File: config.mk
export PLATFORM = ihp-sg13g2
export DESIGN_NAME = instr_fetch_unit
export DESIGN_NICKNAME = d
export VERILOG_FILES = /design/src/rtl/instr_fetch_unit.sv
export SDC_FILE = /design/constraint.sdc
export NUM_CORES = 1
export LEC_CHECK = 0
export CORE_ASPECT_RATIO = 0.7
export CORE_UTILIZATION = 55
export CTS_BUF_LIST = sg13g2_buf_2 sg13g2_buf_4 sg13g2_buf_8
export CTS_CLUSTER_DIAMETER = 60
export DETAILED_ROUTE_END_ITERATION = 8
export DONT_BUFFER_PORTS = 1
export HOLD_SLACK_MARGIN = 0.03
export PLACE_DENSITY_LB_ADDON = 0.12
export SYNTH_ARGS = -nofsm -noshare
export SYNTH_HDL_FRONTEND = slang
export SYNTH_SLANG_ARGS = --single-unit
File: constraint.sdc
create_clock -name clk -period 1.8 [get_ports clk]
set_clock_uncertainty 0.1 [all_clocks]
set_input_delay 0.18 -clock clk [delete_from_list [all_inputs] [get_ports clk]]
set_output_delay 0.18 -clock clk [all_outputs]
set_load 0.01 [all_outputs]
File: src/rtl/instr_fetch_unit.sv
// Instruction fetch front-end: owns the fetch PC, issues credit-limited word requests,
// buffers in-order responses with their PCs and flushes on redirect.
module instr_fetch_unit #(
  parameter int unsigned           ADDR_WIDTH  = 64,
  parameter int unsigned           INSTR_WIDTH = 32,
  parameter int unsigned           FIFO_DEPTH  = 4,
  parameter logic [ADDR_WIDTH-1:0] RESET_PC    = '0
) (
  input  logic                   clk,
  input  logic                   rst,
  output logic                   mem_req_valid,
  input  logic                   mem_req_ready,
  output logic [ADDR_WIDTH-1:0]  mem_req_addr,
  input  logic                   mem_resp_valid,
  input  logic [INSTR_WIDTH-1:0] mem_resp_data,
  input  logic                   redirect_valid,
  input  logic [ADDR_WIDTH-1:0]  redirect_addr,
  output logic                   out_valid,
  input  logic                   out_ready,
  output logic [INSTR_WIDTH-1:0] out_instr,
  output logic [ADDR_WIDTH-1:0]  out_pc
);

  localparam int unsigned PW = $clog2(FIFO_DEPTH);
  localparam int unsigned CW = PW + 1;
  localparam logic [CW:0] DEPTH_L = FIFO_DEPTH[CW:0];

  typedef enum logic [1:0] {
    BOOT,
    FETCH,
    DRAIN
  } state_t;

  state_t                 state, state_nxt;
  logic [ADDR_WIDTH-1:0]  fetch_pc, fetch_pc_nxt;
  logic [CW-1:0]          count, count_nxt;
  logic [CW-1:0]          inflight, inflight_nxt;
  logic [CW-1:0]          drop, drop_nxt;
  logic [CW-1:0]          stale;
  logic [CW:0]            credit_sum;

  logic [INSTR_WIDTH-1:0] fifo_instr [FIFO_DEPTH];
  logic [ADDR_WIDTH-1:0]  fifo_pc    [FIFO_DEPTH];
  logic [ADDR_WIDTH-1:0]  ifq_pc     [FIFO_DEPTH];
  logic [PW-1:0]          rd_ptr, wr_ptr, ifq_rd, ifq_wr;

  logic redirect, req_hs, pop, push;

  assign credit_sum    = {1'b0, count} + {1'b0, inflight};
  assign mem_req_valid = (state == FETCH) && (credit_sum < DEPTH_L);
  assign mem_req_addr  = fetch_pc;
  assign redirect      = redirect_valid && (state != BOOT);
  assign req_hs        = mem_req_valid && mem_req_ready;
  assign out_valid     = (count != '0);
  assign pop           = out_valid && out_ready;
  assign push          = mem_resp_valid && (state == FETCH) && !redirect;
  assign out_instr     = fifo_instr[rd_ptr];
  assign out_pc        = fifo_pc[rd_ptr];

  // drop is only non-zero in DRAIN and inflight only in FETCH, so one sum covers both states
  assign stale = drop + inflight + CW'(req_hs) - CW'(mem_resp_valid);

  always_comb begin
    state_nxt    = state;
    fetch_pc_nxt = fetch_pc;
    count_nxt    = count;
    inflight_nxt = inflight;
    drop_nxt     = drop;
    case (state)
      BOOT: state_nxt = FETCH;
      FETCH: begin
        if (req_hs) fetch_pc_nxt = fetch_pc + ADDR_WIDTH'(4);
        inflight_nxt = inflight + CW'(req_hs) - CW'(mem_resp_valid);
        count_nxt    = count + CW'(push) - CW'(pop);
      end
      DRAIN: begin
        drop_nxt  = stale;
        state_nxt = (stale == '0) ? FETCH : DRAIN;
      end
      default: state_nxt = BOOT;
    endcase
    if (redirect) begin
      fetch_pc_nxt = {redirect_addr[ADDR_WIDTH-1:2], 2'b00};
      count_nxt    = '0;
      inflight_nxt = '0;
      drop_nxt     = stale;
      state_nxt    = (stale == '0) ? FETCH : DRAIN;
    end
  end

  always_ff @(posedge clk or negedge rst) begin
    if (!rst) begin
      state    <= BOOT;
      fetch_pc <= RESET_PC;
      count    <= '0;
      inflight <= '0;
      drop     <= '0;
      rd_ptr   <= '0;
      wr_ptr   <= '0;
      ifq_rd   <= '0;
      ifq_wr   <= '0;
      for (int unsigned i = 0; i < FIFO_DEPTH; i++) begin
        fifo_instr[i] <= '0;
        fifo_pc[i]    <= '0;
        ifq_pc[i]     <= '0;
      end
    end else begin
      state    <= state_nxt;
      fetch_pc <= fetch_pc_nxt;
      count    <= count_nxt;
      inflight <= inflight_nxt;
      drop     <= drop_nxt;
      if (redirect) begin
        rd_ptr <= '0;
        wr_ptr <= '0;
        ifq_rd <= '0;
        ifq_wr <= '0;
      end else begin
        if (pop) rd_ptr <= rd_ptr + PW'(1);
        if (push) begin
          fifo_instr[wr_ptr] <= mem_resp_data;
          fifo_pc[wr_ptr]    <= ifq_pc[ifq_rd];
          wr_ptr             <= wr_ptr + PW'(1);
          ifq_rd             <= ifq_rd + PW'(1);
        end
        if (req_hs) begin
          ifq_pc[ifq_wr] <= fetch_pc;
          ifq_wr         <= ifq_wr + PW'(1);
        end
      end
    end
  end

endmodule

File: ihp-sg13g2_excerpts/config.mk
# Some lines of ihp-sg13g2/config.mk
# The design's config.mk overrides what is set with ?=.
export DONT_USE_CELLS += \
sg13g2_lgcp_1 \
sg13g2_sighold \
sg13g2_slgcp_1 \
sg13g2_dfrbp_2
export MIN_ROUTING_LAYER    ?= Metal2
export MAX_ROUTING_LAYER    ?= Metal5
File: ihp-sg13g2_excerpts/tech.lef
# Some lines of ihp-sg13g2/lef/sg13g2_tech.lef
LAYER Metal1
  TYPE ROUTING ;
  DIRECTION HORIZONTAL ;
  PITCH 0.42 ;
  WIDTH 0.16 ;
END Metal1
LAYER Metal2
  TYPE ROUTING ;
  DIRECTION VERTICAL ;
  PITCH 0.48 ;
  WIDTH 0.20 ;
END Metal2
LAYER Metal3
  TYPE ROUTING ;
  DIRECTION HORIZONTAL ;
  PITCH 0.42 ;
  WIDTH 0.20 ;
END Metal3
LAYER Metal4
  TYPE ROUTING ;
  DIRECTION VERTICAL ;
  PITCH 0.48 ;
  WIDTH 0.20 ;
END Metal4
LAYER Metal5
  TYPE ROUTING ;
  DIRECTION HORIZONTAL ;
  PITCH 0.42 ;
  WIDTH 0.20 ;
END Metal5
# Some lines of ihp-sg13g2/lef/sg13g2_stdcell.lef
SITE CoreSite
  CLASS CORE ;
  SIZE 0.48 BY 3.78 ;
END CoreSite
File: ihp-sg13g2_excerpts/setRC.tcl
# Some lines of ihp-sg13g2/setRC.tcl
# kohm/um and pF/um, for estimates until the routed wires are extracted.
set_layer_rc -layer Metal2 -resistance 2.53519E-03 -capacitance 1.69121E-04
set_layer_rc -layer Metal3 -resistance 1.54329E-03 -capacitance 1.82832E-04
set_layer_rc -layer Metal4 -resistance 6.31424E-04 -capacitance 1.66454E-04
set_layer_rc -layer Metal5 -resistance 6.84051E-04 -capacitance 8.57431E-05
set_wire_rc -signal -resistance 2.07259E-03 -capacitance 1.73072E-04
set_wire_rc -clock -resistance 2.48603E-03 -capacitance 1.44812E-04
File: ihp-sg13g2_excerpts/cells.lib
/* Parts of the Liberty data used for synthesis and timing (excerpt, values as in the source).
   Cells: for some kinds of gate, the type with the most total area after synthesis of run 1. Some
   cells of the worst setup path after layout of run 1 are included. Delay tables are given for some
   arcs of that path. Of an arc's conditions, only those that set its delay on the path are kept.
   The other tables are samples, cut to their first index points. Other cells, attributes and tables
   are omitted. */
/* ihp-sg13g2/lib/sg13g2_stdcell_typ_1p20V_25C.lib */
library (sg13g2_stdcell_typ_1p20V_25C) {
  delay_model : table_lookup;
  capacitive_load_unit (1,pf);
  leakage_power_unit : "1pW";
  time_unit : "1ns";
  voltage_unit : "1V";
  input_threshold_pct_fall : 50;
  input_threshold_pct_rise : 50;
  nom_temperature : 25;
  nom_voltage : 1.2;
  output_threshold_pct_fall : 50;
  output_threshold_pct_rise : 50;
  slew_lower_threshold_pct_fall : 20;
  slew_lower_threshold_pct_rise : 20;
  slew_upper_threshold_pct_fall : 80;
  slew_upper_threshold_pct_rise : 80;
  operating_conditions (sg13g2_stdcell_typ_1p20V_25C) {
    process : 1;
    temperature : 25;
    voltage : 1.2;
  }
  lu_table_template (TIMING_DELAY_7x7ds1) {
    variable_1 : input_net_transition;
    variable_2 : total_output_net_capacitance;
  }
  power_lut_template (passive_POWER_7x1ds1) {
    variable_1 : input_transition_time;
  }
  cell (sg13g2_dfrbpq_1) {
    area : 48.9888;
    cell_leakage_power : 510.516;
    pin (Q) {
      direction : "output";
      function : "IQ";
    }
    pin (CLK) {
      direction : "input";
      capacitance : 0.00276968;
      internal_power () {
        rise_power (passive_POWER_7x1ds1) {
          index_1 ("0.0186, 0.0966, 0.174");
          values ( \
            "0.0110468, 0.0106605, 0.0106869" \
          );
        }
      }
    }
    pin (D) {
      direction : "input";
      capacitance : 0.00141962;
    }
    pin (RESET_B) {
      direction : "input";
      capacitance : 0.00508666;
    }
    ff (IQ,IQN) {
      clear : "RESET_B'";
      clocked_on : "CLK";
      next_state : "D";
    }
  }
  cell (sg13g2_mux2_1) {
    area : 18.144;
    cell_leakage_power : 246.339;
    pin (X) {
      direction : "output";
      function : "(!S*A0)+(S*A1)";
      timing () {
        related_pin : "S";
        timing_sense : negative_unate;
        timing_type : combinational;
        when : "(A0 * !A1)";
        cell_rise (TIMING_DELAY_7x7ds1) {
          index_1 ("0.0186, 0.0966, 0.174, 0.3294, 0.6408, 1.263, 2.5074");
          index_2 ("0.001, 0.0234, 0.039, 0.0648, 0.108, 0.18, 0.3");
          values ( \
            "0.115562, 0.184804, 0.228487, 0.300162, 0.420002, 0.619189, 0.950864", \
            "0.148863, 0.218209, 0.261906, 0.333675, 0.453421, 0.652689, 0.984593", \
            "0.169573, 0.238893, 0.282511, 0.354227, 0.473924, 0.673092, 1.00505", \
            "0.198968, 0.268352, 0.312032, 0.383808, 0.503451, 0.702602, 1.03451", \
            "0.239616, 0.309238, 0.352924, 0.424786, 0.544443, 0.743686, 1.07545", \
            "0.291374, 0.361519, 0.405289, 0.477068, 0.596893, 0.796155, 1.12786", \
            "0.354329, 0.426147, 0.46997, 0.541779, 0.661602, 0.861093, 1.19323" \
          );
        }
      }
    }
    pin (A0) {
      direction : "input";
      capacitance : 0.00278055;
    }
    pin (A1) {
      direction : "input";
      capacitance : 0.00288461;
    }
    pin (S) {
      direction : "input";
      capacitance : 0.00505031;
    }
  }
  cell (sg13g2_nand2_1) {
    area : 7.2576;
    cell_leakage_power : 81.2456;
    pin (Y) {
      direction : "output";
      function : "!(A*B)";
    }
    pin (A) {
      direction : "input";
      capacitance : 0.00288593;
    }
    pin (B) {
      direction : "input";
      capacitance : 0.00297812;
    }
  }
  cell (sg13g2_nand3_1) {
    area : 9.072;
    pin (Y) {
      direction : "output";
      function : "!(A*B*C)";
      timing () {
        related_pin : "B";
        timing_sense : negative_unate;
        timing_type : combinational;
        cell_fall (TIMING_DELAY_7x7ds1) {
          index_1 ("0.0186, 0.0966, 0.174, 0.3294, 0.6408, 1.263, 2.5074");
          index_2 ("0.001, 0.0234, 0.039, 0.0648, 0.108, 0.18, 0.3");
          values ( \
            "0.0533148, 0.188643, 0.281644, 0.435409, 0.692412, 1.12095, 1.83511", \
            "0.0793009, 0.223065, 0.316535, 0.470481, 0.727995, 1.15692, 1.87092", \
            "0.0964369, 0.254611, 0.349713, 0.504202, 0.761771, 1.19054, 1.9057", \
            "0.119542, 0.308527, 0.411013, 0.569884, 0.82877, 1.25777, 1.97299", \
            "0.151558, 0.395689, 0.514605, 0.689952, 0.960926, 1.39386, 2.10871", \
            "0.19783, 0.52577, 0.675432, 0.886294, 1.19177, 1.65365, 2.38264", \
            "0.268195, 0.709684, 0.911292, 1.18024, 1.55747, 2.09096, 2.88425" \
          );
        }
      }
    }
    pin (A) {
      direction : "input";
      capacitance : 0.00287977;
    }
    pin (B) {
      direction : "input";
      capacitance : 0.00300949;
    }
    pin (C) {
      direction : "input";
      capacitance : 0.00297917;
    }
  }
  cell (sg13g2_nor2b_2) {
    area : 12.7008;
    pin (Y) {
      direction : "output";
      function : "!(A+!B_N)";
      timing () {
        related_pin : "B_N";
        timing_sense : positive_unate;
        timing_type : combinational;
        cell_rise (TIMING_DELAY_7x7ds1) {
          index_1 ("0.0186, 0.0966, 0.174, 0.3294, 0.6408, 1.263, 2.5074");
          index_2 ("0.001, 0.0468, 0.078, 0.1296, 0.216, 0.36, 0.6");
          values ( \
            "0.0785573, 0.213982, 0.30378, 0.452294, 0.700361, 1.11411, 1.80351", \
            "0.116584, 0.252127, 0.34221, 0.490906, 0.739416, 1.15316, 1.84362", \
            "0.14183, 0.278166, 0.368214, 0.51686, 0.765546, 1.17908, 1.86885", \
            "0.178896, 0.316831, 0.406917, 0.555457, 0.803968, 1.21797, 1.90772", \
            "0.230183, 0.372619, 0.462722, 0.611102, 0.859727, 1.27363, 1.96328", \
            "0.299348, 0.451771, 0.541562, 0.690273, 0.938432, 1.35275, 2.04218", \
            "0.39223, 0.563752, 0.653312, 0.801278, 1.05065, 1.46385, 2.15312" \
          );
        }
      }
    }
    pin (A) {
      direction : "input";
      capacitance : 0.00567165;
    }
    pin (B_N) {
      direction : "input";
      capacitance : 0.00268047;
    }
  }
  cell (sg13g2_o21ai_1) {
    area : 9.072;
    cell_leakage_power : 126.64;
    pin (Y) {
      direction : "output";
      function : "!((A1+A2)*B1)";
    }
    pin (A1) {
      direction : "input";
      capacitance : 0.00337155;
    }
    pin (A2) {
      direction : "input";
      capacitance : 0.0033406;
    }
    pin (B1) {
      direction : "input";
      capacitance : 0.00320963;
    }
  }
  cell (sg13g2_xnor2_1) {
    area : 14.5152;
    cell_leakage_power : 194.767;
    pin (Y) {
      direction : "output";
      function : "!(A^B)";
    }
    pin (A) {
      direction : "input";
      capacitance : 0.00562179;
    }
    pin (B) {
      direction : "input";
      capacitance : 0.00508831;
    }
  }
}
-- Cells and area after synthesis of run 1, for the excerpt's cell types
- instances and area (library cell ; count ; area (sq um)):
    dfrbpq_1 ; 705 ; 34537.1
    mux2_1 ; 586 ; 10632.4
    o21ai_1 ; 112 ; 1016.1
    nand2_1 ; 135 ; 979.8
    xnor2_1 ; 57 ; 827.4
    nand3_1 ; 27 ; 244.9
    nor2b_2 ; 1 ; 12.7
    other types (28) ; 619 ; 11116.6
    all cells ; 2242 ; 59367.0

-- Worst setup path after layout of run 1, arc by arc
With extracted wires. A load is pins plus wire; the timer also models wire resistance, so a delay can differ from the table's value at that load.
- path kind: reg2reg
- clock arrival at the launching flip-flop: 0.3671 ns
- arc by arc (library cell ; timing arc ; transitions ; wire delay to the input (ns) ; slew at the input (ns) ; fanout ; load (pF) ; arc delay (ns)):
    dfrbpq_1 ; CLK -> Q ; rise -> rise ; 0.0000 ; 0.0324 ; 2 ; 0.0075 ; 0.1819
    nor2b_2 ; B_N -> Y ; rise -> rise ; 0.0001 ; 0.0406 ; 6 ; 0.0275 ; 0.1676
    nand3_1 ; B -> Y ; rise -> fall ; 0.0003 ; 0.1314 ; 2 ; 0.0119 ; 0.1600
    nor2_2 ; B -> Y ; fall -> rise ; 0.0001 ; 0.1266 ; 6 ; 0.0282 ; 0.1587
    nand4_1 ; C -> Y ; rise -> fall ; 0.0008 ; 0.1408 ; 2 ; 0.0128 ; 0.2135
    buf_4 ; A -> X ; fall -> fall ; 0.0001 ; 0.1747 ; 8 ; 0.0743 ; 0.1762
    buf_1 ; A -> X ; fall -> fall ; 0.0033 ; 0.0750 ; 7 ; 0.0608 ; 0.2150
    mux2_1 ; S -> X ; fall -> rise ; 0.0011 ; 0.1920 ; 1 ; 0.0059 ; 0.1880
- data arrival time: 1.8340 ns
- data required time: 1.9480 ns
- path slack: 0.1140 ns

==> impl_metrics.py, run 1 <==
metrics = {
    "placement": {
        "dp.cells": 2451,
        "post-place-ws_ps": -102.0,
        "gp_congestion": 0.4848,
        "dp.final_hpwl_um": 84690,
        "port-buffer-count": 0,
        "placement_stage_cell_area_sq_um": 60520,
    },
    "die": {
        "n_tap_cell": 0,
        "io-pin-count": 264,
        "cell_row_count": 72,
        "dieArea_sq_um": 132500,
        "floorplan.initialDensity": 0.5562,
        "die_h_um": 309.9,
        "die_width_um": 427.7,
        "core-area_sq_um": 106700,
    },
    "sta": {
        "period_share": 0.9367,
        "period_needed_ps": 1686,
        "maxSlewViolCount": 0,
        "fmaxAchievable_mhz": 593.1,
        "setup_viol": 0,
        "setup_total_neg_slack_ps": 0,
        "timing.final.hold_violations": 0,
        "setup_slack_ps": 114.0,
        "timing.slew.headroom": 0.8439,
        "fanout_violations": 1,
        "worst-slew-pin-transition_ps": 391.5,
    },
    "final_layout": {
        "multi_input_area_sq_um": 21950,
        "layout.cells.non_filler": 2678,
        "synthToLayoutAreaGrowth_pct": 9.676,
        "fill_cells": 4879,
        "antenna_cells_inserted": 0,
        "nets": 2770,
        "finish.instance_area_sq_um": 65110,
        "drive_gt1_frac": 0.1038,
        "ff_latch_area_sq_um": 34540,
        "postLayoutCoreUtil": 0.6101,
    },
    "run_status": {
        "failed_checks": "max-fanout violations",
        "outcome": "finished, violations left",
    },
    "global_routing": {
        "gr-total-overflow": 0,
        "antenna_found_initial": 0,
        "grt_pass1_wl_um": 168800,
        "grt_max_degree": 17,
        "groute.usage.overall": 0.1078,
        "grt_pass1_vias": 21470,
    },
    "drt": {
        "route.detailed.drc": 0,
        "post_detailed_route_via_to_cell_ratio": 7.218,
        "routed_wl_um": 111900,
        "drt_iter0_markers": 836,
        "route.detailed.wl_per_inst_um": 41.79,
        "routed-via-count": 19330,
        "dr.pass1.iters": 5,
        "drt.antenna.violating_nets": 0,
    },
    "cts": {
        "buffer_levels_on_the_longest_clock_path": 3,
        "clkSlewWorstSetupHoldPaths_ps": 30,
        "clock_tree_sinks": 705,
        "number_of_cts_inserted_buffers": 107,
        "clock_tree.htree_level_count": 4,
        "cts-root-buf": "sg13g2_buf_8",
        "tritoncts": "done",
        "clk_latency_ps": 370,
    },
    "synthesis": {
        "netlist-cell-type-count": 35,
        "ys_dominant_reg_cell": "sg13g2_dfrbpq_1",
        "simple_gate_fraction_of_synth_area": 0.04786,
        "portion_of_netlist_area_occupied_by_mux_cells": 0.2792,
        "yosys_warnings": 1,
        "synthesis.area_per_instance_sq_um": 26.48,
        "synth_top_cell_area_share": 0.5818,
        "synth_most_common_cell": "sg13g2_dfrbpq_1",
        "netlist_instances": 2242,
        "seq_area_frac_synth": 0.5818,
        "summed_instance_area_of_the_synthesized_netlist_sq_um": 59370,
        "synth_commonest_cells": "705 x sg13g2_dfrbpq_1, 586 x sg13g2_mux2_1, 156 x sg13g2_mux4_1",
        "synth-seq-cells": 705,
        "synth-xor-area-share": 0.01932,
        "synth-compound-area-share": 0.02176,
        "combinational_family_with_the_most_area_after_synthesis": "multiplexers",
        "synth_area_leader_cell": "sg13g2_dfrbpq_1",
        "ys_top_cells_by_area": "sg13g2_dfrbpq_1 58%, sg13g2_mux2_1 18%, sg13g2_mux4_1 10%, sg13g2_o21ai_1 1.7%, sg13g2_nand2_1 1.7%",
    },
    "worst_setup_path": {
        "timing.critical_path.from_type": "flip-flop",
        "critical_path.cell_chain": "nor2b_2, nand3_1, nor2_2, nand4_1, buf_4, buf_1, mux2_1",
        "critical_path_peak_fanout": 8,
        "arrival_ps": 1830,
        "critical_path_required_ps": 1950,
        "rrSetupSlack_ps": 110,
        "timing.critical_path.slowest_cell_delay_ps": 220,
        "worst_setup_path_end_kind": "flip-flop",
        "critical-path-slowest-cell": "sg13g2_buf_1",
        "critPathKind": "flip-flop to flip-flop",
    },
    "power_and_ir_drop": {
        "leakage_power_of_the_design_nw": 3078,
        "irDropWorstVdd_uv": 18590,
        "powerDensity_nw_per_um2": 796.9,
    },
    "run": {
        "max_cap_violations": 0,
    },
    "min_path": {
        "holdCritPathClass": "primary input to flip-flop",
    },
}
## layer usage
layer   routed length, um  track usage
Metal2              58500       0.2515
Metal3              52140       0.1843
Metal4               1228     0.001037
Metal5                 33            0
## registers in the layout, indices dropped and copies added, names as in the netlist
signal,flops
mem_req_addr,62
drop,3
ifq_rd,2
count,3
fifo_pc,248
ifq_wr,2
rd_ptr,2
fifo_instr,128
inflight,3
state,2
ifq_pc,248
wr_ptr,2
## per-stage QoR
stage	hold WS, ps	power (W)
finish	97.41	0.05188
global placement	171.4	0.04308
floorplan	162.2	0.03988
detailed placement	176.3	0.04347
global route	43.01	0.05398
CTS	40.66	0.05211
## cell usage in the layout (no fill, tap or decap), drive strengths merged
| cell | synthesis | final |
|---|---|---|
| dfrbpq | 705 | 705 |
| mux2 | 586 | 586 |
| buf | 236 | 562 |
| mux4 | 156 | 156 |
| nand2 | 135 | 135 |
| o21ai | 112 | 112 |
| dlygate4sd3 | 0 | 101 |
| xnor2 | 57 | 57 |
| nor4 | 36 | 36 |
| inv | 26 | 32 |
| nand4 | 30 | 30 |
| nor2 | 30 | 30 |
| nand3 | 27 | 27 |
| nor3 | 24 | 24 |
| xor2 | 22 | 22 |
| a21oi | 14 | 14 |
| and2 | 6 | 6 |
| and4 | 6 | 6 |
| a22oi | 5 | 5 |
| and3 | 5 | 5 |
| nor2b | 5 | 5 |
| or3 | 4 | 4 |
| or2 | 4 | 4 |
| a21o | 4 | 4 |
| tielo | 1 | 4 |
| a221oi | 3 | 3 |
| or4 | 2 | 2 |
| nand2b | 1 | 1 |
## final cells by class
class                      count  share of cell area
clock buffer                 113             0.04094
clock inverter                 6           0.0008081
inverter                      26            0.002174
multi-input combinational   1274              0.3371
sequential                   705              0.5305
tie                            4           0.0004459
timing repair buffer         550             0.08806
## power by group
part           switching (W)  internal [W]
registers            0.00183        0.0281
logic                0.00646       0.00692
clock network        0.00390       0.00464
## cell families (layout without fill, tap and decap cells)
| family | Yosys count | after routing |
|---|---|---|
| other cells | 1 | 4 |
| buf+inv | 262 | 695 |
| xor+xnor | 79 | 79 |
| flops | 705 | 705 |
| mux | 742 | 742 |
| simple gates | 315 | 315 |
| compound gates | 138 | 138 |
## critical path: cells and delay by family, from the launching register on
| family | cells | cell delay [ps] |
|---|---|---|
| flops | 1 | 180 |
| mux | 1 | 190 |
| buf+inv | 2 | 400 |
| simple gates | 4 | 700 |
## path summary, 6_finish.rpt
| check | startpoint | end | depth (start not counted) |
|---|---|---|---|
| setup / recovery | state[0]$_DFFE_PN0P_ | ifq_pc[56]$_DFFE_PN0P_ | 7 |
| min in group asynchronous | rst | ifq_pc[41]$_DFFE_PN0P_ | 2 |
| setup reg to reg | state[0]$_DFFE_PN0P_ | ifq_pc[56]$_DFFE_PN0P_ | 7 |
| max in group asynchronous | rst | fifo_pc[217]$_DFFE_PN0P_ | 6 |
| hold reg to reg | ifq_pc[30]$_DFFE_PN0P_ | ifq_pc[30]$_DFFE_PN0P_ | 2 |
| hold / removal | mem_resp_valid | inflight[1]$_DFFE_PN0P_ | 4 |
## what timing repair did
item | 4_1_cts | 5_1_grt
hold buffers | 101 | 0
pin swaps | 2 | 5
setup endpoints to repair | 187 | 90
gates resized for setup | 2 | 18
hold endpoints to repair | 205 | 0
setup buffers | 3 | 4
(Power assumes the default switching activity.)
==> run 2, diff against run 1 <==
--- a/config.mk
+++ b/config.mk
@@ -5,6 +5,7 @@
 export SDC_FILE = /design/constraint.sdc
 export NUM_CORES = 1
 export LEC_CHECK = 0
+export ABC_AREA = 1
 export CORE_ASPECT_RATIO = 0.7
 export CORE_UTILIZATION = 55
 export CTS_BUF_LIST = sg13g2_buf_2 sg13g2_buf_4 sg13g2_buf_8
==> impl_metrics.py, run 2 <==
metrics = {
    "placement": {
        "dp.cells": 3737,
        "dp.final_hpwl_um": 98740,
        "gp_congestion": 0.5137,
        "placement_stage_cell_area_sq_um": 63750,
        "port-buffer-count": 0,
    },
    "power_and_ir_drop": {
        "finalPower_w": 0.04308,
        "leakage_power_of_the_design_nw": 2838,
        "powerDensity_nw_per_um2": 621.3,
        "irDropWorstVdd_uv": 17720,
    },
    "drt": {
        "route.detailed.wl_per_inst_um": 32.90,
        "drt.antenna.violating_nets": 0,
        "dr.pass1.iters": 5,
        "routed_wl_um": 131400,
        "drt-metal2-wl_um": 65550,
        "metal3_wirelength_um": 61410,
        "wire_length_on_metal4_um": 4440,
        "drt_iter0_markers": 1440,
        "route.detailed.drc": 0,
        "routed-via-count": 26870,
        "post_detailed_route_via_to_cell_ratio": 6.725,
    },
    "die": {
        "io-pin-count": 264,
        "cell_row_count": 72,
        "dieArea_sq_um": 132400,
        "die_width_um": 427.5,
        "core-area_sq_um": 106700,
        "n_tap_cell": 0,
        "die_h_um": 309.7,
        "floorplan.initialDensity": 0.5556,
    },
    "cts": {
        "clock_tree.htree_level_count": 4,
        "cts-root-buf": "sg13g2_buf_8",
        "tritoncts": "done",
        "clk_latency_ps": 380,
        "clkSlewWorstSetupHoldPaths_ps": 30,
        "clock_tree_sinks": 705,
        "number_of_cts_inserted_buffers": 106,
        "buffer_levels_on_the_longest_clock_path": 3,
    },
    "synthesis": {
        "synth_top_cell_area_share": 0.5825,
        "summed_instance_area_of_the_synthesized_netlist_sq_um": 59300,
        "synth_commonest_cells": "705 x sg13g2_dfrbpq_1, 654 x sg13g2_nand2_1, 457 x sg13g2_a21oi_1",
        "synth_area_leader_cell": "sg13g2_dfrbpq_1",
        "ys_top_cells_by_area": "sg13g2_dfrbpq_1 58%, sg13g2_nand2_1 8.0%, sg13g2_mux2_1 7.6%, sg13g2_a21oi_1 7.0%, sg13g2_o21ai_1 4.8%",
        "netlist_instances": 3397,
        "seq_area_frac_synth": 0.5825,
        "yosys_warnings": 1,
        "synthesis.area_per_instance_sq_um": 17.46,
        "synth_most_common_cell": "sg13g2_dfrbpq_1",
        "netlist-cell-type-count": 30,
        "synth-seq-cells": 705,
        "ys_dominant_reg_cell": "sg13g2_dfrbpq_1",
    },
    "worst_setup_path": {
        "cpMostUsedCell": "sg13g2_nor3_2",
        "arrival_ps": 2490,
        "worst-path-buf-inv": 4,
        "critical_path_peak_fanout": 4,
        "timing.critical_path.from_type": "flip-flop",
        "critical_path.cell_chain": "nand2_2, nor3_2, nand4_1, buf_4, nor3_2, nand4_1, nor3_2, nand4_1, buf_4, nor3_2, nand4_1, buf_4, nor3_2, buf_8, nand2_2, nand2_2, nand3_1, nand2_1",
        "critical_path_required_ps": 1960,
        "critical-path-slowest-cell": "sg13g2_dfrbpq_2",
        "timing.critical_path.slowest_cell_delay_ps": 190,
        "cp_top_family": "simple AND/OR/NAND/NOR gates",
        "critPathKind": "flip-flop to flip-flop",
        "worst_setup_path_end_kind": "flip-flop",
    },
    "sta": {
        "hold_ws_ps": -122.8,
        "fmaxAchievable_mhz": 429.2,
        "fanout_violations": 1,
        "grt_setup_unrepaired": "yes",
        "period_needed_ps": 2330,
        "setup_viol": 41,
        "worst-slew-pin-transition_ps": 555.4,
        "maxSlewViolCount": 0,
        "setup_slack_ps": -529.8,
        "timing.slew.headroom": 0.7785,
        "timing.final.hold_violations": 30,
        "period_share": 1.294,
    },
    "global_routing": {
        "antenna_found_initial": 0,
        "gr-total-overflow": 0,
        "grt_pass1_wl_um": 200000,
        "groute.usage.overall": 0.1258,
        "grt_pass1_vias": 27580,
        "grt_max_degree": 257,
    },
    "final_layout": {
        "drive_gt1_frac": 0.1234,
        "finish.instance_area_sq_um": 69340,
        "synthToLayoutAreaGrowth_pct": 16.92,
        "antenna_cells_inserted": 0,
        "reg.largest.list": "fifo_pc (248), ifq_pc (248), fifo_instr (128)",
        "layout.cells.most_common_list": "696 x sg13g2_dfrbpq_1, 639 x sg13g2_nand2_1, 448 x sg13g2_a21oi_1, 437 x sg13g2_buf_1, 314 x sg13g2_o21ai_1",
        "fill_cells": 4966,
        "layout.cells.non_filler": 3995,
        "postLayoutCoreUtil": 0.6497,
        "nets": 4087,
        "ff_latch_area_sq_um": 34550,
        "multi_input_area_sq_um": 21670,
        "layout_commonest_cell": "sg13g2_dfrbpq_1",
    },
    "run": {
        "max_cap_violations": 0,
    },
    "min_path": {
        "holdCritPathClass": "primary input to async pin",
    },
    "run_status": {
        "outcome": "finished, violations left",
        "failed_checks": "negative hold slack, max-fanout violations, negative setup slack",
    },
}
-- run 2: cell types whose count changed after synthesis, moves of 113 or more --
cell / before / now
sg13g2_nand2_1: 135 / 654
sg13g2_a21oi_1: 14 / 457
sg13g2_mux2_1: 586 / 249
sg13g2_buf_1: 86 / 341
sg13g2_o21ai_1: 112 / 314
sg13g2_a22oi_1: 5 / 199
sg13g2_mux4_1: 156 / 0
sg13g2_nor2_1: 27 / 177
sg13g2_inv_1: 26 / 139
-- run 2: final cells by class --
class / instances / area share
clock buffer: 113 / 0.03844
multi-input combinational: 2204 / 0.3125
sequential: 705 / 0.4983
tie: 4 / 0.0004187
timing repair buffer: 823 / 0.1380
clock inverter: 5 / 0.0004449
inverter: 141 / 0.01183
-- run 2: what timing repair did --
| item | 4_1_cts | 5_1_grt |
|---|---|---|
| hold endpoints to repair | 213 | 0 |
| hold buffers | 100 | 0 |
| setup endpoints to repair | 617 | 788 |
| setup buffers | 118 | 18 |
| gates resized for setup | 86 | 128 |
| pin swaps | 21 | 41 |
-- run 2: path summary, 6_finish.rpt --
path | start | endpoint | slack [ps] | cells past startpoint
setup / recovery | mem_req_addr[3]$_DFFE_PN0P_ | mem_req_addr[60]$_DFFE_PN0P_ | -530 | 18
hold / removal | rst | inflight[2]$_DFFE_PN0P_ | -120 | 0
hold reg to reg | ifq_pc[131]$_DFFE_PN0P_ | ifq_pc[131]$_DFFE_PN0P_ | 190 | 2
setup reg to reg | mem_req_addr[3]$_DFFE_PN0P_ | mem_req_addr[60]$_DFFE_PN0P_ | -530 | 18
max in group asynchronous | rst | fifo_pc[38]$_DFFE_PN0P_ | 310 | 6
min in group clk | redirect_addr[48] | mem_req_addr[48]$_DFFE_PN0P_ | 170 | 3
-- run 2: kinds of logic after synthesis --
logic type      count (synthesis)  synth area share
compound gates                972            0.1548
simple gates                  946            0.1210
flops                         705            0.5825
buf+inv                       487           0.05633
mux                           249           0.07619
xor+xnor                       37          0.009057
other cells                     1         0.0001224
-- run 2: per-stage QoR --
stage	TNS (ps)	worst slack [ps]	hold WS (ps)
6_report	-13300	-529.8	-122.8
5_1_grt	-20970	-732.7	60.35
4_1_cts	-12590	-449.7	66.36
3_5_place_dp	-197490	-719.8	180.4
3_3_place_gp	-95650	-496.6	172.8
2_1_floorplan	-7592	-402.9	160.3
-- run 2: where the power goes --
part           switching [W]  internal, W
sequential           0.00103       0.0245
clock                0.00390      0.00462
combinational        0.00542      0.00360
-- run 2: per-layer routing --
metal   vias up  part of all wire  GRT usage
Metal1    13240                 -          -
Metal2    12930              0.50     0.2935
Metal3      683              0.47     0.2128
Metal4        9             0.034   0.003739
Metal5        -           0.00018          0
==> run 3, diff against run 2 <==
--- a/config.mk
+++ b/config.mk
@@ -13,6 +13,7 @@
 export DETAILED_ROUTE_END_ITERATION = 8
 export DONT_BUFFER_PORTS = 1
 export HOLD_SLACK_MARGIN = 0.03
+export MAX_ROUTING_LAYER = Metal4
 export PLACE_DENSITY_LB_ADDON = 0.12
 export SYNTH_ARGS = -nofsm -noshare
 export SYNTH_HDL_FRONTEND = slang
==> constraint.sdc (replaced) <==
create_clock -name clk -period 1.8 [get_ports clk]
set_clock_uncertainty 0.1 [all_clocks]
set_input_delay 0.36 -clock clk [delete_from_list [all_inputs] [get_ports clk]]
set_output_delay 0.36 -clock clk [all_outputs]
set_load 0.01 [all_outputs]
==> impl_metrics.py, run 3 (synthesis results as in run 2) <==
metrics = {
    "worst_setup_path": {
        "critical_path_required_ps": 1960,
        "critPathKind": "flip-flop to flip-flop",
        "critical_path_peak_fanout": 4,
        "timing.critical_path.from_type": "flip-flop",
        "arrival_ps": 2430,
        "worst_setup_path_end_kind": "flip-flop",
        "timing.reg2reg.worst_path_depth": 18,
    },
    "die": {
        "die_h_um": 309.7,
        "n_tap_cell": 0,
        "io-pin-count": 264,
        "cell_row_count": 72,
        "floorplan.initialDensity": 0.5556,
        "core-area_sq_um": 106700,
        "die_width_um": 427.5,
        "dieArea_sq_um": 132400,
    },
    "placement": {
        "dp.final_hpwl_um": 98700,
        "port-buffer-count": 0,
        "gp_congestion": 0.6348,
        "post-place-ws_ps": -786.3,
    },
    "sta": {
        "hold_ws_ps": 39.16,
        "setup_slack_ps": -473.3,
        "period_needed_ps": 2273,
        "grt_setup_unrepaired": "yes",
        "fmaxAchievable_mhz": 439.9,
        "timing.slew.headroom": 0.7625,
        "setup_total_neg_slack_ps": -12960,
        "worst-slew-pin-transition_ps": 595.6,
        "timing.final.hold_violations": 0,
        "period_share": 1.263,
        "fanout_violations": 1,
        "setup_viol": 80,
        "maxSlewViolCount": 0,
    },
    "final_layout": {
        "nets": 4102,
        "drive_gt1_frac": 0.1952,
        "reg.largest.list": "fifo_pc (248), ifq_pc (248), fifo_instr (128)",
        "layout.cells.most_common_list": "698 x sg13g2_dfrbpq_1, 633 x sg13g2_nand2_1, 319 x sg13g2_buf_1, 314 x sg13g2_o21ai_1, 297 x sg13g2_a21oi_1",
        "antenna_cells_inserted": 0,
        "synthToLayoutAreaGrowth_pct": 23.39,
        "postLayoutCoreUtil": 0.6856,
        "layout_commonest_cell": "sg13g2_dfrbpq_1",
        "fill_cells": 4683,
    },
    "cts": {
        "tritoncts": "done",
        "cts-root-buf": "sg13g2_buf_8",
        "clk_latency_ps": 380,
        "number_of_cts_inserted_buffers": 106,
        "clock_tree.htree_level_count": 4,
        "clkSlewWorstSetupHoldPaths_ps": 30,
        "buffer_levels_on_the_longest_clock_path": 3,
        "clock_tree_sinks": 705,
    },
    "drt": {
        "routed_wl_um": 134400,
        "post_detailed_route_via_to_cell_ratio": 6.786,
        "routed-via-count": 27220,
        "route.detailed.drc": 0,
        "drt_iter0_markers": 1595,
        "drt.antenna.violating_nets": 0,
        "route.detailed.wl_per_inst_um": 33.52,
        "dr.pass1.iters": 5,
    },
    "power_and_ir_drop": {
        "powerDensity_nw_per_um2": 617.9,
        "irDropWorstVdd_uv": 10510,
        "leakage_power_of_the_design_nw": 2716,
    },
    "global_routing": {
        "grt_max_degree": 263,
        "groute.usage.overall": 0.1729,
        "grt_pass1_wl_um": 200600,
        "gr-total-overflow": 0,
        "grt_pass1_vias": 27780,
        "antenna_found_initial": 0,
    },
    "run_status": {
        "failed_checks": "max-fanout violations, negative setup slack",
        "outcome": "finished, violations left",
    },
    "min_path": {
        "holdCritPathClass": "primary input to async pin",
    },
    "run": {
        "max_cap_violations": 0,
    },
}
-- run 3: cell count changes in the layout (fill, tap and decap cells not counted), moves of 8 or more --
cell / delta
sg13g2_buf_1: -118
sg13g2_buf_16: +49
sg13g2_buf_2: +8
sg13g2_dlygate4sd3_1: -8
sg13g2_a21oi_2: +151
sg13g2_buf_8: +53
sg13g2_buf_4: +32
sg13g2_a21oi_1: -151
-- run 3: worst max-delay path, cell delays in order (launching register included) --
cell,delay [ps]
sg13g2_dfrbpq_2,190
sg13g2_nand2_2,60
sg13g2_nor3_2,90
sg13g2_nand4_1,120
sg13g2_buf_4,120
sg13g2_nor3_2,90
sg13g2_nand4_1,160
sg13g2_nor3_2,150
sg13g2_nand4_1,150
sg13g2_buf_4,130
sg13g2_nor3_2,80
sg13g2_nand4_1,150
sg13g2_buf_4,140
sg13g2_nor3_2,100
sg13g2_buf_8,110
sg13g2_nand2_2,60
sg13g2_nand2_2,40
sg13g2_nand3_1,90
sg13g2_nand2_1,40
-- run 3: power breakdown --
group | internal, W | switching (W)
clock | 0.00462 | 0.00392
combinational | 0.00522 | 0.00590
sequential | 0.0245 | 0.00103
-- run 3: layer usage --
layer	wire length, um	GRT usage	part of all wire
Metal5	0	-	0
Metal4	4762	0.001697	0.035
Metal2	67780	0.2937	0.50
Metal3	61910	0.2132	0.46
-- run 3: per-stage QoR --
step	power (W)	instances	instance area, sq um
after CTS	0.04392	3969	70340
after detailed placement	0.03432	3741	64080
after global routing	0.04684	4011	73170
after floorplan	0.03007	3400	59380
after global placement	0.03405	3740	64070
final	0.04522	4011	73170
-- run 3: area by class of cell --
class / count / area (sq um) / area share
inverter: 141 / 814.7 / 0.01113
clock inverter: 6 / 34.47 / 0.0004711
multi-input combinational: 2204 / 22500 / 0.3075
tie: 4 / 29.03 / 0.0003967
timing repair buffer: 838 / 12580 / 0.1719
clock buffer: 113 / 2665 / 0.03643
sequential: 705 / 34550 / 0.4722
-- run 3: final timing paths --
check                                                 start                           end  slack, ps
min in group clk                          redirect_addr[62]  mem_req_addr[62]$_DFFE_PN0P_         70
worst min register to register       ifq_pc[52]$_DFFE_PN0P_        ifq_pc[52]$_DFFE_PN0P_        190
worst max-delay path            mem_req_addr[3]$_DFFE_PN0P_  mem_req_addr[60]$_DFFE_PN0P_       -470
worst max register to register  mem_req_addr[3]$_DFFE_PN0P_  mem_req_addr[60]$_DFFE_PN0P_       -470
max in group asynchronous                               rst      fifo_pc[202]$_DFFE_PN0P_        640
worst min-delay path                                    rst           drop[1]$_DFFE_PN0P_         40
-- run 3: timing repair --
| action | in CTS | in global routing |
|---|---|---|
| setup buffers | 22 | 50 |
| endpoints found under the setup margin | 799 | 824 |
| resized for setup | 307 | 377 |
| hold buffers | 89 | 2 |
| pin swaps | 60 | 111 |
| endpoints found under the hold margin | 174 | 3 |
